**src/rtl/id_ex_stage.sv**
```systemverilog
// ID/EX pipeline register feeding the EX-stage ALU: operand forwarding, load-use
// bubbles and a bubble counter. Optional macro IDEX_FWD_EN enables EX/MEM and MEM/WB forwarding.
module id_ex_stage #(
    parameter int ALUOP_W = 5,
    parameter int CNT_W   = 32
) (
    input  logic               clk,
    input  logic               rstn,
    input  logic               id_valid,
    input  logic [4:0]         id_rs,
    input  logic [4:0]         id_rt,
    input  logic [4:0]         id_rd,
    input  logic [31:0]        id_rs_data,
    input  logic [31:0]        id_rt_data,
    input  logic [31:0]        id_imm,
    input  logic [ALUOP_W-1:0] id_aluop,
    input  logic               id_alusrc,
    input  logic               id_regwrite,
    input  logic               id_memread,
    input  logic               id_memwrite,
    input  logic               exmem_regwrite,
    input  logic [4:0]         exmem_rd,
    input  logic [31:0]        exmem_result,
    input  logic               memwb_regwrite,
    input  logic [4:0]         memwb_rd,
    input  logic [31:0]        memwb_result,
    input  logic               ext_hold,
    input  logic               flush,
    output logic               id_stall,
    output logic               ex_valid,
    output logic [31:0]        alu_a,
    output logic [31:0]        alu_b,
    output logic [ALUOP_W-1:0] alu_op,
    output logic [31:0]        ex_store_data,
    output logic [4:0]         ex_rd,
    output logic               ex_regwrite,
    output logic               ex_memread,
    output logic               ex_memwrite,
    output logic [CNT_W-1:0]   bubble_cnt
);

    // Handshake: ID offers an instruction with id_valid=1 and must keep presenting it
    // unchanged while id_stall=1; it is consumed at the first edge with id_stall=0.

    logic               valid_q, valid_d;
    logic [4:0]         rs_q, rs_d, rt_q, rt_d, rd_q, rd_d;
    logic [31:0]        rs_data_q, rs_data_d, rt_data_q, rt_data_d, imm_q, imm_d;
    logic [ALUOP_W-1:0] aluop_q, aluop_d;
    logic               alusrc_q, alusrc_d;
    logic               regwrite_q, regwrite_d;
    logic               memread_q, memread_d;
    logic               memwrite_q, memwrite_d;
    logic [CNT_W-1:0]   bubble_q, bubble_d;

    logic hz;
    logic hz_load_use;
    logic rt_used;
    logic [31:0] fwd_rs, fwd_rt;

    assign ex_valid    = valid_q;
    assign ex_regwrite = valid_q & regwrite_q;
    assign ex_memread  = valid_q & memread_q;
    assign ex_memwrite = valid_q & memwrite_q;
    assign alu_op      = aluop_q;
    assign ex_rd       = rd_q;
    assign bubble_cnt  = bubble_q;

    // rt is a real source for R-type ops and for stores (store data), not for plain I-type.
    assign rt_used = ~id_alusrc | id_memwrite;

    assign hz_load_use = ex_memread & (rd_q != 5'd0) & id_valid &
                         ((rd_q == id_rs) | ((rd_q == id_rt) & rt_used));

`ifdef IDEX_FWD_EN
    function automatic logic [31:0] fwd_sel(
        input logic [4:0]  s,
        input logic [31:0] reg_data,
        input logic        em_we,
        input logic [4:0]  em_rd,
        input logic [31:0] em_res,
        input logic        mw_we,
        input logic [4:0]  mw_rd,
        input logic [31:0] mw_res
    );
        logic [31:0] r;
        r = reg_data;
        if (s != 5'd0) begin
            if (em_we && em_rd == s)      r = em_res;
            else if (mw_we && mw_rd == s) r = mw_res;
        end
        return r;
    endfunction

    always_comb begin
        fwd_rs = fwd_sel(rs_q, rs_data_q, exmem_regwrite, exmem_rd, exmem_result,
                         memwb_regwrite, memwb_rd, memwb_result);
        fwd_rt = fwd_sel(rt_q, rt_data_q, exmem_regwrite, exmem_rd, exmem_result,
                         memwb_regwrite, memwb_rd, memwb_result);
    end

    assign hz = hz_load_use;
`else
    logic rs_dep, rt_dep;
    logic unused_nofwd;

    // Without forwarding, wait until the producer has left EX/MEM; the register file
    // is write-through so a producer in MEM/WB is already visible.
    always_comb begin
        rs_dep = (id_rs != 5'd0) &
                 ((ex_regwrite & (rd_q == id_rs)) | (exmem_regwrite & (exmem_rd == id_rs)));
        rt_dep = rt_used & (id_rt != 5'd0) &
                 ((ex_regwrite & (rd_q == id_rt)) | (exmem_regwrite & (exmem_rd == id_rt)));
    end

    assign hz           = hz_load_use | (id_valid & (rs_dep | rt_dep));
    assign fwd_rs       = rs_data_q;
    assign fwd_rt       = rt_data_q;
    assign unused_nofwd = ^{rs_q, rt_q, exmem_result, memwb_regwrite, memwb_rd, memwb_result};
`endif

    assign id_stall      = hz | ext_hold;
    assign alu_a         = fwd_rs;
    assign alu_b         = alusrc_q ? imm_q : fwd_rt;
    assign ex_store_data = fwd_rt;

    always_comb begin
        valid_d    = valid_q;
        rs_d       = rs_q;
        rt_d       = rt_q;
        rd_d       = rd_q;
        rs_data_d  = rs_data_q;
        rt_data_d  = rt_data_q;
        imm_d      = imm_q;
        aluop_d    = aluop_q;
        alusrc_d   = alusrc_q;
        regwrite_d = regwrite_q;
        memread_d  = memread_q;
        memwrite_d = memwrite_q;
        bubble_d   = bubble_q;
        if (ext_hold) begin
            valid_d = valid_q;
        end else if (flush) begin
            valid_d = 1'b0;
        end else if (hz) begin
            valid_d  = 1'b0;
            bubble_d = bubble_q + CNT_W'(1);
        end else begin
            valid_d    = id_valid;
            rs_d       = id_rs;
            rt_d       = id_rt;
            rd_d       = id_rd;
            rs_data_d  = id_rs_data;
            rt_data_d  = id_rt_data;
            imm_d      = id_imm;
            aluop_d    = id_aluop;
            alusrc_d   = id_alusrc;
            regwrite_d = id_regwrite;
            memread_d  = id_memread;
            memwrite_d = id_memwrite;
        end
    end

    always_ff @(posedge clk) begin
        if (!rstn) begin
            valid_q    <= 1'b0;
            rs_q       <= '0;
            rt_q       <= '0;
            rd_q       <= '0;
            rs_data_q  <= '0;
            rt_data_q  <= '0;
            imm_q      <= '0;
            aluop_q    <= '0;
            alusrc_q   <= 1'b0;
            regwrite_q <= 1'b0;
            memread_q  <= 1'b0;
            memwrite_q <= 1'b0;
            bubble_q   <= '0;
        end else begin
            valid_q    <= valid_d;
            rs_q       <= rs_d;
            rt_q       <= rt_d;
            rd_q       <= rd_d;
            rs_data_q  <= rs_data_d;
            rt_data_q  <= rt_data_d;
            imm_q      <= imm_d;
            aluop_q    <= aluop_d;
            alusrc_q   <= alusrc_d;
            regwrite_q <= regwrite_d;
            memread_q  <= memread_d;
            memwrite_q <= memwrite_d;
            bubble_q   <= bubble_d;
        end
    end

endmodule

```
**config.mk**
```make
export PLATFORM = asap7
export DESIGN_NAME = id_ex_stage
export DESIGN_NICKNAME = d
export VERILOG_FILES = /design/src/rtl/id_ex_stage.sv
export SDC_FILE = /design/constraint.sdc
export NUM_CORES = 1
export LEC_CHECK = 0
export BUFFER_PORTS_ARGS = -buffer_cell BUFx2_ASAP7_75t_R
export CELL_PAD_IN_SITES_DETAIL_PLACEMENT = 2
export CELL_PAD_IN_SITES_GLOBAL_PLACEMENT = 2
export CORE_MARGIN = 1.2
export CORE_UTILIZATION = 29
export CORNER = BC
export DETAILED_ROUTE_END_ITERATION = 10
export PLACE_DENSITY = 0.93
export SLEW_MARGIN = 0
export SYNTH_ARGS = -nofsm -noshare
export SYNTH_HDL_FRONTEND = slang
export SYNTH_SLANG_ARGS = --single-unit
export TNS_END_PERCENT = 30
```
**constraint.sdc**
```tcl
# times in ps, capacitances in fF
create_clock -name clk -period 320 [get_ports clk]
set_input_delay 16 -clock clk [delete_from_list [all_inputs] [get_ports clk]]
set_output_delay 16 -clock clk [all_outputs]
set_load 3 [all_outputs]
```
# [Word level (Yosys, flattened, before mapping)]
# Index checks and enable logic that the tools add are counted.
[classes] eq_ne=4 add_sub_neg=1 n_reduce_logical=5 muxes=3 bitwise=26
[op_table] operator="$add 32x1->32 const B" n=1
[op_table] operator="$mux 32" n=1
[op_table] operator="$eq 5x5->1" n=4
[op_table] operator="$and 1x1->1" n=15
[op_table] operator="$reduce_bool 5->1" n=3
[op_table] operator="$or 1x1->1" n=7
[op_table] operator="$reduce_and 3->1" n=2
[op_table] operator="$not 1->1" n=4
[op_table] operator="$mux 1" n=2
[totals] in_bits=201 reg_bits=143 output_inout_bits=143 word_cells=50

# [Depth between registers and ports, before layout]
# Gate-level depths: netlist (run 1).
[logic_depth] word_depth=9 depth_mapped=9 ltp_nobuf=7

# [Worst setup path before layout (run 1)]
# No wires, ideal clock.
[synth_timing] path_kind="register to register" from="register bubble_q[3] (netlist: bubble_cnt[3])" to="register bubble_q[27] (netlist: bubble_cnt[27])" setup_time_ps=15.1 n_path_buf=0 arrival_ps=262.5 stages_incl_launch_ff=8 required_ps=304.9 slack_ps=42.4 synth_period_minus_slack_ps=277.6 cell_sequence="DFFHQNx1 > OR5x2 > OR5x1 > OR4x2 > OR5x1 > AO211x2 > NOR2x1 > OA21x2"
[synth_via] elab_chain_len=1
[synth_rtl] element="from (decl)" line_no="53" rtl="logic [CNT_W-1:0] bubble_q, bubble_d;"
[synth_rtl] element="from (signal assigned)" line_no="191" rtl="bubble_q <= bubble_d;"
[synth_rtl] element="$add 32x1->32" line_no="146" rtl="bubble_d = bubble_q + CNT_W'(1);"
# No other way between the ends.
# A chain may end at the register's enable or synchronous reset.

# [Final worst setup path (run 1)]
[layout_timing] from="register rd_q[1] (netlist: ex_rd[1])" to="register rs_data_q[5] (netlist: alu_a[5])"
[layout_via] elab_chain_len=9 word_cells_on_any_way=19 classes_between="eq/ne (2); bitwise (15); reduce/logical (2)"
[layout_rtl] element="from (decl)" line_no="46" rtl="logic [4:0] rs_q, rs_d, rt_q, rt_d, rd_q, rd_d;"
[layout_rtl] element="from (signal assigned)" line_no="182" rtl="rd_q <= rd_d;"
[layout_rtl] element="$eq 5x5->1 (on tied branches)" line_no="72, 110, 112"
[layout_rtl] element="$and 1x1->1 (on tied branches)" line_no="110, 112"
[layout_rtl] element="$or 1x1->1 (on tied branches)" line_no="110, 112"
[layout_rtl] element="$and 1x1->1 (on tied branches)" line_no="109, 111"
[layout_rtl] element="$or 1x1->1" line_no="115" rtl="assign hz = hz_load_use | (id_valid & (rs_dep | rt_dep));"
[layout_rtl] element="$and 1x1->1" line_no="115"
[layout_rtl] element="$or 1x1->1 *" line_no="115"
[layout_rtl] element="$not 1->1 (no line) *"
[layout_rtl] element="$reduce_and 3->1 (no line) *"
[layout_rtl] element="to (signal assigned)" line_no="183" rtl="rs_data_q <= rs_data_d;"
[layout_rtl] element="to (decl)" line_no="47" rtl="logic [31:0] rs_data_q, rs_data_d, rt_data_q, rt_data_d, imm_q, imm_d;"
# Every way passes the cells marked *; elsewhere a longest branch is shown, timed or not.

==> metrics.md, run 1 <==
| Metric | Value |
|---|---|
| Synth warn | `1` |
| Synthesized area | `101 um2` |
| Synth top area cells | `DFFHQNx1 41%, NAND2x1 13%, OA211x2 13%, INVx1 6.4%, OA21x2 4.4%` |
| Final hold violation count | `0` |
| Worst-Skew Late Latency | `65 ps` |
| Post-route cell area | `154 um2` |
| Cell with the most instances after synthesis | `NAND2x1` |
| CP max-delay cell | `DFFHQNx1` |
| Worst reg2reg setup slack | `16 ps` |
| Min Tclk post-route | `304 ps` |
| FF-to-FF End | `alu_a[5]` |
| Initial Utilization | `0.295` |
| Core area | `341 um2` |
| Post-DRT Antenna Nets | `0` |
| Clock buffer depth | `2` |
| Run status | `finished clean` |
| Largest net degree at the start of global routing | `45` |
| WS Path Type | `flop to flop` |
| Hold_ws | `3.36 ps` |
| Critical Path End | `alu_a[5]` |
| DRC Markers | `0` |
| Slew Viols, Final | `0` |
| Post-DP Area | `124 um2` |
| Setup bufs post-CTS | `0` |
| Startpoint Class | `flop` |
| Post-Place Cells | `1198` |
| Largest area contributor in the netlist | `DFFHQNx1` |
| Crit path required time | `379 ps` |
| Synthesized area per cell | `0.124 um2` |
| # diodes | `0` |
| Crit path from | `ex_rd[1]` |
| Share of cells above drive strength 1 | `0.610` |
| Buf+Inv Stages, Crit Path | `3` |
| Commonest cells post-synth | `151 x NAND2x1, 148 x INVx1, 143 x DFFHQNx1` |
| Leakage power | `97.4 nW` |
| Maximum vdd ir drop | `4.21 mV` |
| Layout Skew | `4.96 ps` |
| Hpwl dp | `2320 um` |
| H-tree Lvls | `4` |
| Ys flop type | `DFFHQNx1` |
| Overall power | `1.96 mW` |
| Worst-margin pin slew | `143 ps` |
| Root Buffer | `BUFx4` |
| Initial DRC count | `146` |
| Via count | `10057` |
| Net count, final | `1615` |
| Min-Delay Path Class | `primary input to flop` |
| Syn Nets | `1015` |
| Vias in the first global route | `10103` |
| Sequential share of the synthesized area | `0.414` |
| Routed WL per cell | `2.77 um` |
| Worst slack, placed | `29.9 ps` |
| FFs w/ async S/R, synth | `0` |
| Max Cap Viol | `0` |
| Endpoints failing setup | `0` |
| DRT Wirelength | `4340 um` |
| RSZ-0062 raised after global routing | `false` |
| Worst reg2reg path depth | `10` |
| Levels on crit path | `10` |
| Port Buffers | `273` |
| Critical path, cell by cell | `XOR2x2 -> AND5x1 -> AO22x1 -> AO32x1 -> AO211x2 -> BUFx6f -> BUFx3 -> NAND2x1 -> OA211x2 -> BUFx2` |
| Total GRT Usage | `0.108` |
| Die area | `442 um2` |
| Hold-fix buffer count after cts | `249` |
| Worst EP arrival | `363 ps` |
| Die H | `21.0 um` |
| # IOs | `344` |
| Synthesized flop and latch total | `143` |
| Global route overflow | `0` |
| Clock-pin slew of the registers on the worst-case setup and hold paths | `11 ps` |
| Synth-to-Final Area Change | `52.7%` |
| Synth top area share | `0.414` |
| Slowest stage delay, CP | `52 ps` |
| Fin crit share | `0.949` |
| Rows | `68` |
| GPL Wtd Cong | `0.543` |
| Setup TNS | `0 ps` |
| Crit path capture type | `flop` |
| Wire length of the first global-routing pass | `5800 um` |
| DRT Pass-1 Iters | `4` |
| Sink Count | `143` |
| Power per cell area | `12800 nW/um2` |
| Non-filler instance count after layout | `1563` |
| Max Freq | `3290 MHz` |
| Final core occ | `0.451` |
| Slew HR | `0.553` |
| Routed vias/inst | `6.43` |
| Crit Path Max Fanout | `11` |
| Post-CTS sizing | `0` |
| Chip width | `21.0 um` |
| Netlist cell types | `32` |
| Mapped Cells | `814` |
| CTS tree | `done` |
| Worst reg2reg path startpoint | `ex_rd[1]` |
| Final worst slack | `16.4 ps` |
| CP top delay family | `compound AO/OA/AOI/OAI gates` |
| CTS buffer count | `17` |
-- worst min path at each step --
stage / from / to / slack, ps / cells after the start
floorplan: id_rs_data[0] / alu_a[0] / 27 / 1
global placement: id_rs_data[18] / alu_a[18] / 38 / 2
detailed placement: id_rs_data[9] / alu_a[9] / 39 / 2
CTS: id_rt_data[2] / ex_store_data[2] / -30 / 2
global route: id_alusrc / alusrc_q / -0.2 / 4
finish: id_alusrc / alusrc_q / 3 / 4
-- cell usage in the layout (no fill, tap or decap), types with 3 or more instances in the layout --
cell type / instances
AOI21x1: 3
BUFx2: 610
NAND2x1: 151
BUFx10: 16
INVx1: 148
OR3x1: 15
XOR2x2: 10
BUFx3: 18
NOR2x1: 14
OA211x2: 111
OAI21x1: 16
XNOR2x2: 8
BUFx6f: 12
AND2x2: 12
OR2x2: 8
OR3x4: 5
OR4x1: 8
OR5x1: 6
AO21x1: 12
BUFx4f: 4
AND3x1: 22
OA21x2: 43
AND4x1: 7
DFFHQNx1: 142
AND5x1: 3
-- cells by family after synthesis --
group / after synthesis / synth area share
and+or+nand+nor: 255 / 0.231
buffers and inverters: 203 / 0.105
AOI/OAI and AO/OA: 195 / 0.221
DFF: 143 / 0.414
xor gates and xnor gates: 18 / 0.0287
-- routing by layer --
layer  vias to the layer above  share of wire  wire (um)  track usage
M4                         192          0.079        343       0.0461
M7                           -              0          0            0
M3                         507           0.54       2350        0.243
M5                           0          0.052        227       0.0445
M2                        5483           0.33       1420        0.190
M6                           0              0          0            0
M1                        3875              -          -            -
-- state kept, by name, summed over array words and instances, names as in the netlist, 5 cells and up --
name / cells
alu_a: 32
bubble_cnt: 32
ex_store_data: 32
imm_q: 32
alu_op: 5
ex_rd: 5
-- tightest hold or removal path, cell delays in order --
cell and delay, ps:
BUFx2 11, BUFx2 14, BUFx2 13, OA211x2 21
-- report_power, final --
| group | internal (mW) | switching, mW |
|---|---|---|
| registers | 0.720 | 0.0424 |
| clock network | 0.454 | 0.298 |
| logic | 0.248 | 0.202 |
| total | 1.42 | 0.542 |
-- area by class of cell --
| type | instances | area (um2) |
|---|---|---|
| fill | 2383 | 187 |
| multi-input combinational | 468 | 48.4 |
| timing repair buffer | 636 | 47.5 |
| sequential | 143 | 41.7 |
| inverter | 148 | 6.47 |
| clock buffer | 28 | 5.23 |
| tap | 136 | 3.97 |
| clock inverter | 4 | 0.408 |
Power figures use the tool's default switching activity.
==> run 2: changes to the inputs <==
- BUFFER_PORTS_ARGS: -buffer_cell BUFx2_ASAP7_75t_R -> not set
- CORE_UTILIZATION: 29 -> 37
- DONT_BUFFER_PORTS: not set -> 1
- PLACE_DENSITY: 0.93 -> 0.92
==> run 2 against run 1 <==
First-iteration DRC count rose by 60%; clock skew barely moved; register-to-register slack got worse by 10 ps; sequential cell count did not move; routed wire length fell by 6.1%; non-clock buffer count fell by 213; design area fell by 10%; the run now ends with hold timing unresolved; final cell count fell by 15%; utilization rose by 6.9 points; clock power fell by 3.9%.
==> metrics.md, run 2 (synthesis gave the netlist of run 1 again) <==
| Metric | Value |
|---|---|
| Vias in the first global route | `8225 (-19%)` |
| Die area | `357 um2 (-19%)` |
| Leakage power | `85.7 nW (-12%)` |
| Maximum vdd ir drop | `5.23 mV (+24%)` |
| Net count, final | `1402 (-13%)` |
| Worst reg2reg path depth | `10 (unchanged)` |
| Worst reg2reg setup slack | `6 ps (-10 ps)` |
| Endpoints failing setup | `0 (unchanged)` |
| Power per cell area | `13500 nW/um2 (+5.7%)` |
| Sink Count | `143 (unchanged)` |
| Hold_ws | `-24.4 ps (-27.8 ps)` |
| Core area | `266 um2 (-22%)` |
| DRT Pass-1 Iters | `5 (+1)` |
| Crit path capture type | `flop` |
| Commonest non-fill, non-tap cell in the layout | `BUFx2` |
| DRT Wirelength | `4070 um (-6.1%)` |
| # diodes | `0 (unchanged)` |
| Setup bufs post-CTS | `0 (unchanged)` |
| Initial Utilization | `0.378 (+0.0834)` |
| Clock buffer depth | `2 (unchanged)` |
| Share of cells above drive strength 1 | `0.542 (-0.0684)` |
| Total GRT Usage | `0.106 (-0.00257)` |
| Layout Skew | `4.98 ps (+0.0111 ps)` |
| Worst EP arrival | `373 ps (+10 ps)` |
| H-tree Lvls | `4 (unchanged)` |
| Max Cap Viol | `0 (unchanged)` |
| Rows | `60 (-12%)` |
| Worst-margin pin slew | `253 ps (+110 ps)` |
| Wire length of the first global-routing pass | `4800 um (-17%)` |
| Hpwl dp | `1900 um (-18%)` |
| Clock-pin slew of the registers on the worst-case setup and hold paths | `14 ps (+3 ps)` |
| Slew Viols, Final | `0 (unchanged)` |
| Fin crit share | `0.980 (+0.0318)` |
| WS Path Type | `flop to flop` |
| Worst hold path stage count | `2 (-2)` |
| Routed WL per cell | `3.05 um (+10%)` |
| Crit Path Max Fanout | `36 (+25)` |
| Non-filler instance count after layout | `1334 (-15%)` |
| DRC Markers | `0 (unchanged)` |
| Fillcell total | `1871 (-21%)` |
| FF-to-FF End | `alu_a[9]` |
| Synth-to-Final Area Change | `37.3%` |
| Initial DRC count | `233 (+60%)` |
| GPL Wtd Cong | `0.548 (+0.92%)` |
| CTS buffer count | `17 (unchanged)` |
| Post-Place Cells | `890 (-26%)` |
| Via count | `9251 (-8.0%)` |
| Min Tclk post-route | `314 ps (+10.2 ps)` |
| Final hold violation count | `18 (+18)` |
| Port Buffers | `0 (-100%)` |
| Largest net degree at the start of global routing | `148 (+230%)` |
| Worst reg2reg path startpoint | `ex_rd[1]` |
| # IOs | `344 (unchanged)` |
| Run status | `finished, violations left` |
| Chip width | `18.9 um (-10%)` |
| Slew HR | `0.210 (-0.343)` |
| Global route overflow | `0 (unchanged)` |
| Die H | `18.9 um (-10%)` |
| Root Buffer | `BUFx4` |
| CTS tree | `done` |
| Post-DRT Antenna Nets | `0 (unchanged)` |
| Worst-Skew Late Latency | `63 ps (about the same)` |
| Setup TNS | `0 ps (unchanged)` |
| Failing checks | `hold timing` |
| Min-Delay Path Class | `primary input to flop` |
| Max Freq | `3190 MHz (-3.2%)` |
| Startpoint Class | `flop` |
| Crit path required time | `379 ps (about the same)` |
| Overall power | `1.87 mW (-5.0%)` |
| Hold-fix buffer count after cts | `186 (-25%)` |
| Final core occ | `0.520 (+0.0690)` |
| Routed vias/inst | `6.93 (+7.8%)` |
| Hold Crit Endpoint | `imm_q[11]` |
| Hold_sp | `id_imm[11]` |
| Leading cell types in the layout, fill and taps excluded | `410 x BUFx2, 151 x NAND2x1, 148 x INVx1` |
==> run 2: cell count changes in the layout (fill, tap and decap cells not counted) <==
cell and change:
BUFx2 -200, BUFx3 -13, BUFx6f -7, BUFx4f -4, INVx6 +4, CKINVDCx6p67 +3
INVx8 +2, BUFx16f +1, BUFx24 -1, BUFx8 +1, CKINVDCx8 +1
==> run 2: worst max path at each step <==
stage | from | end | depth (start not counted)
finish | ex_rd[1] | alu_a[9] | 10
global route | ex_rd[2] | alu_a[9] | 10
CTS | ex_rd[2] | ex_store_data[26] | 10
detailed placement | bubble_cnt[1] | bubble_cnt[27] | 7
global placement | bubble_cnt[3] | bubble_cnt[27] | 7
floorplan | bubble_cnt[3] | bubble_cnt[27] | 7
==> run 2: cell type report <==
type / instances / area [um2] / area share
inverters: 148 / 6.47 / 0.0468
repair buffers: 423 / 32.0 / 0.231
well taps: 120 / 3.50 / 0.0253
flip-flops and latches: 143 / 41.7 / 0.302
clock buffers: 18 / 3.60 / 0.0261
clock inverters: 14 / 2.54 / 0.0184
multi-input cells: 468 / 48.4 / 0.350
==> run 2: layer usage <==
layer	global-route usage	wire length, um
M3	0.224	2170
M2	0.189	1290
M6	0	0
M5	0.0409	250
M7	0	0
M4	0.0613	368
==> run 2: power by group <==
part           switching, mW  total [mW]  internal [mW]
Clock                  0.364       0.723          0.359
Sequential            0.0421       0.761          0.719
Combinational          0.183       0.383          0.201
==> run 2: critical path: stages (launching register included) <==
cell and delay, ps:
DFFHQNx1 53, XOR2x2 30, AND5x1 32, AO22x1 26, AO32x1 21, AO211x2 26, BUFx6f 20, BUFx6f 27
NAND2x1 13, OA211x2 30, BUFx2 17
==> run 2: stage by stage <==
step | setup WS, ps | cell area, um2
after floorplan | 42.4 | 101
after global placement | 31.0 | 102
after detailed placement | 26.9 | 102
after CTS | 22.3 | 121
after global routing | -1.99 | 138
final | 6.26 | 138
==> run 3: changes to the inputs <==
==> constraint.sdc (replaced) <==
# times in ps, capacitances in fF
create_clock -name clk -period 320 [get_ports clk]
set_input_delay 64 -clock clk [delete_from_list [all_inputs] [get_ports clk]]
set_output_delay 64 -clock clk [all_outputs]
set_load 3 [all_outputs]
==> run 3 against run 2 <==
The run now ends clean; largest cell class unchanged; setup slack better by 6.6 ps; clock power down 5.3%; critical path type is now flop to primary output; critical endpoint is now id_stall; critical path depth is 4 lower; global-route usage down 2.1 points; sequential share of layout area is 8.4 points higher; design area shrank 22%; combinational power is 39% lower; fmax up 2.1%; via count fell by 26%; clock skew down 0.67 ps.
==> metrics.md, run 3 (synthesis gave the netlist of run 1 again) <==
| Metric | Value |
|---|---|
| Run status | `finished clean` |
| Via count | `6844 (-26%)` |
| Final hold violation count | `0 (-18)` |
| # IOs | `344 (unchanged)` |
| Final worst slack | `12.9 ps (+6.60 ps)` |
| Min-Delay Path Class | `primary input to flop` |
| Crit Path Max Fanout | `5 (-86%)` |
| Layout Skew | `4.30 ps (-0.671 ps)` |
| DRC Markers | `0 (unchanged)` |
| Sink Count | `143 (unchanged)` |
| DRT Pass-1 Iters | `4 (-1)` |
| Global route overflow | `0 (unchanged)` |
| Post-route cell area | `108 um2 (-22%)` |
| Setup TNS | `0 ps (unchanged)` |
| CTS buffer count | `17 (unchanged)` |
| Chip width | `18.9 um (unchanged)` |
| Non-filler instance count after layout | `936 (-30%)` |
| RSZ-0062 raised after global routing | `false` |
| Worst slack, placed | `22.8 ps (-4.03 ps)` |
| Slew Viols, Final | `0 (unchanged)` |
| Fin crit share | `0.960 (-0.0206)` |
| CP max-delay cell | `DFFHQNx2` |
| Routed WL per cell | `2.73 um (-11%)` |
| Total GRT Usage | `0.0847 (-0.0209)` |
| Vias in the first global route | `7015 (-15%)` |
| Root Buffer | `BUFx4` |
| Clock-pin slew of the registers on the worst-case setup and hold paths | `15 ps (about the same)` |
| Crit path capture type | `primary output` |
| Endpoints failing setup | `0 (unchanged)` |
| Overall power | `1.67 mW (-10%)` |
| Clock buffer depth | `2 (unchanged)` |
| Port Buffers | `0 (unchanged)` |
| Min Tclk post-route | `307 ps (-6.60 ps)` |
| Crit path required time | `256 ps (-123 ps)` |
| H-tree Lvls | `4 (unchanged)` |
| Worst EP arrival | `243 ps (-130 ps)` |
| Critical path, cell by cell | `XOR2x2 -> AND5x1 -> AO22x2 -> AOI22x1 -> AO21x2 -> NAND2x2` |
| Synth-to-Final Area Change | `7.68%` |
| Largest net degree at the start of global routing | `148 (unchanged)` |
| Die H | `18.9 um (unchanged)` |
| Post-Place Cells | `897 (+0.79%)` |
| DRT Wirelength | `2550 um (-37%)` |
| GPL Wtd Cong | `0.548 (-0.11%)` |
| Leading cell types in the layout, fill and taps excluded | `150 x NAND2x1, 148 x INVx1, 137 x DFFHQNx1` |
| Share of cells above drive strength 1 | `0.328 (-0.214)` |
| Max Cap Viol | `0 (unchanged)` |
| Leakage power | `67.5 nW (-21%)` |
| Startpoint Class | `flop` |
| Worst reg2reg setup slack | `24 ps (+18 ps)` |
| Post-DRT Antenna Nets | `0 (unchanged)` |
| Rows | `60 (unchanged)` |
| # diodes | `0 (unchanged)` |
| Routed vias/inst | `7.31 (+5.4%)` |
| Worst-margin pin slew | `174 ps (-79.0 ps)` |
| Core area | `266 um2 (unchanged)` |
| Wire length of the first global-routing pass | `3870 um (-19%)` |
| Die area | `357 um2 (unchanged)` |
| Maximum vdd ir drop | `4.54 mV (-13%)` |
| Initial Utilization | `0.378 (unchanged)` |
| Worst-Skew Late Latency | `63 ps (about the same)` |
| Initial DRC count | `158 (-32%)` |
| CTS tree | `done` |
| Max Freq | `3260 MHz (+2.1%)` |
| Power per cell area | `15400 nW/um2 (+14%)` |
| Commonest non-fill, non-tap cell in the layout | `NAND2x1` |
| Slew HR | `0.457 (+0.247)` |
| Hpwl dp | `1930 um (+1.5%)` |
| Slowest stage delay, CP | `50 ps (-3 ps)` |
| Net count, final | `1004 (-28%)` |
| Post-DP Area | `102 um2 (+0.20%)` |
| WS Path Type | `flop to primary output` |
run 3: changes by cell type in the layout (fill, tap and decap cells not counted), moves of 2 or more:
cell / previous run / this run
INVx8: 2 / 0
INVx5: 1 / 4
DFFHQNx1: 142 / 137
BUFx2: 410 / 1
DFFHQNx2: 1 / 6
BUFx3: 5 / 21
CKINVDCx6p67: 3 / 0
INVx6: 6 / 2
CKINVDCx5p33: 0 / 3
INVx3: 1 / 3
run 3: final cells by class:
cell class,count,area (um2)
clock buffer,20,3.91
clock inverter,12,1.82
fill,1567,158
inverter,148,6.47
multi-input combinational,468,48.5
sequential,143,41.8
tap,120,3.50
timing repair buffer,25,2.42
run 3: power by group:
part	switching, mW	internal [mW]	total [mW]
Clock	0.317	0.369	0.685
Sequential	0.0347	0.720	0.755
Combinational	0.124	0.109	0.233
run 3: worst paths after layout:
path	from	end	cells past startpoint
min reg2reg	bubble_cnt[25]	bubble_cnt[25]	1
max reg2reg	bubble_cnt[3]	bubble_cnt[30]	7
max	ex_rd[4]	id_stall	6
min	id_rs_data[1]	alu_a[1]	1
run 3: worst max-delay path: cells and delay by family (launching register included):
kind / cells / cell delay [ps]
AOI/OAI and AO/OA: 3 / 59
xor gates and xnor gates: 1 / 28
DFF: 1 / 50
and+or+nand+nor: 2 / 43
run 3: per-stage QoR:
step	hold WS (ps)	util
2_1_floorplan	38.5	-
3_3_place_gp	40.4	0.383
3_5_place_dp	40.9	0.383
4_1_cts	5.87	0.407
5_1_grt	4.75	0.408
6_report	8.62	0.408
run 3: metal layers:
metal  share of wire  track usage  wire length, um  vias to the layer above
M1                 -            -                -                     2653
M2              0.34        0.159              864                     3584
M3              0.43        0.152             1090                      435
M4              0.14       0.0629              365                      172
M5             0.090       0.0482              229                        0
M6                 0            0                0                        0
M7                 0            0                0                        -
run 3: what timing repair did:
item,CTS,global route
setup buffers,5,2
setup endpoints to repair,1,1
pin swaps,2,1
gates resized for setup,7,1
hold buffers,0,0
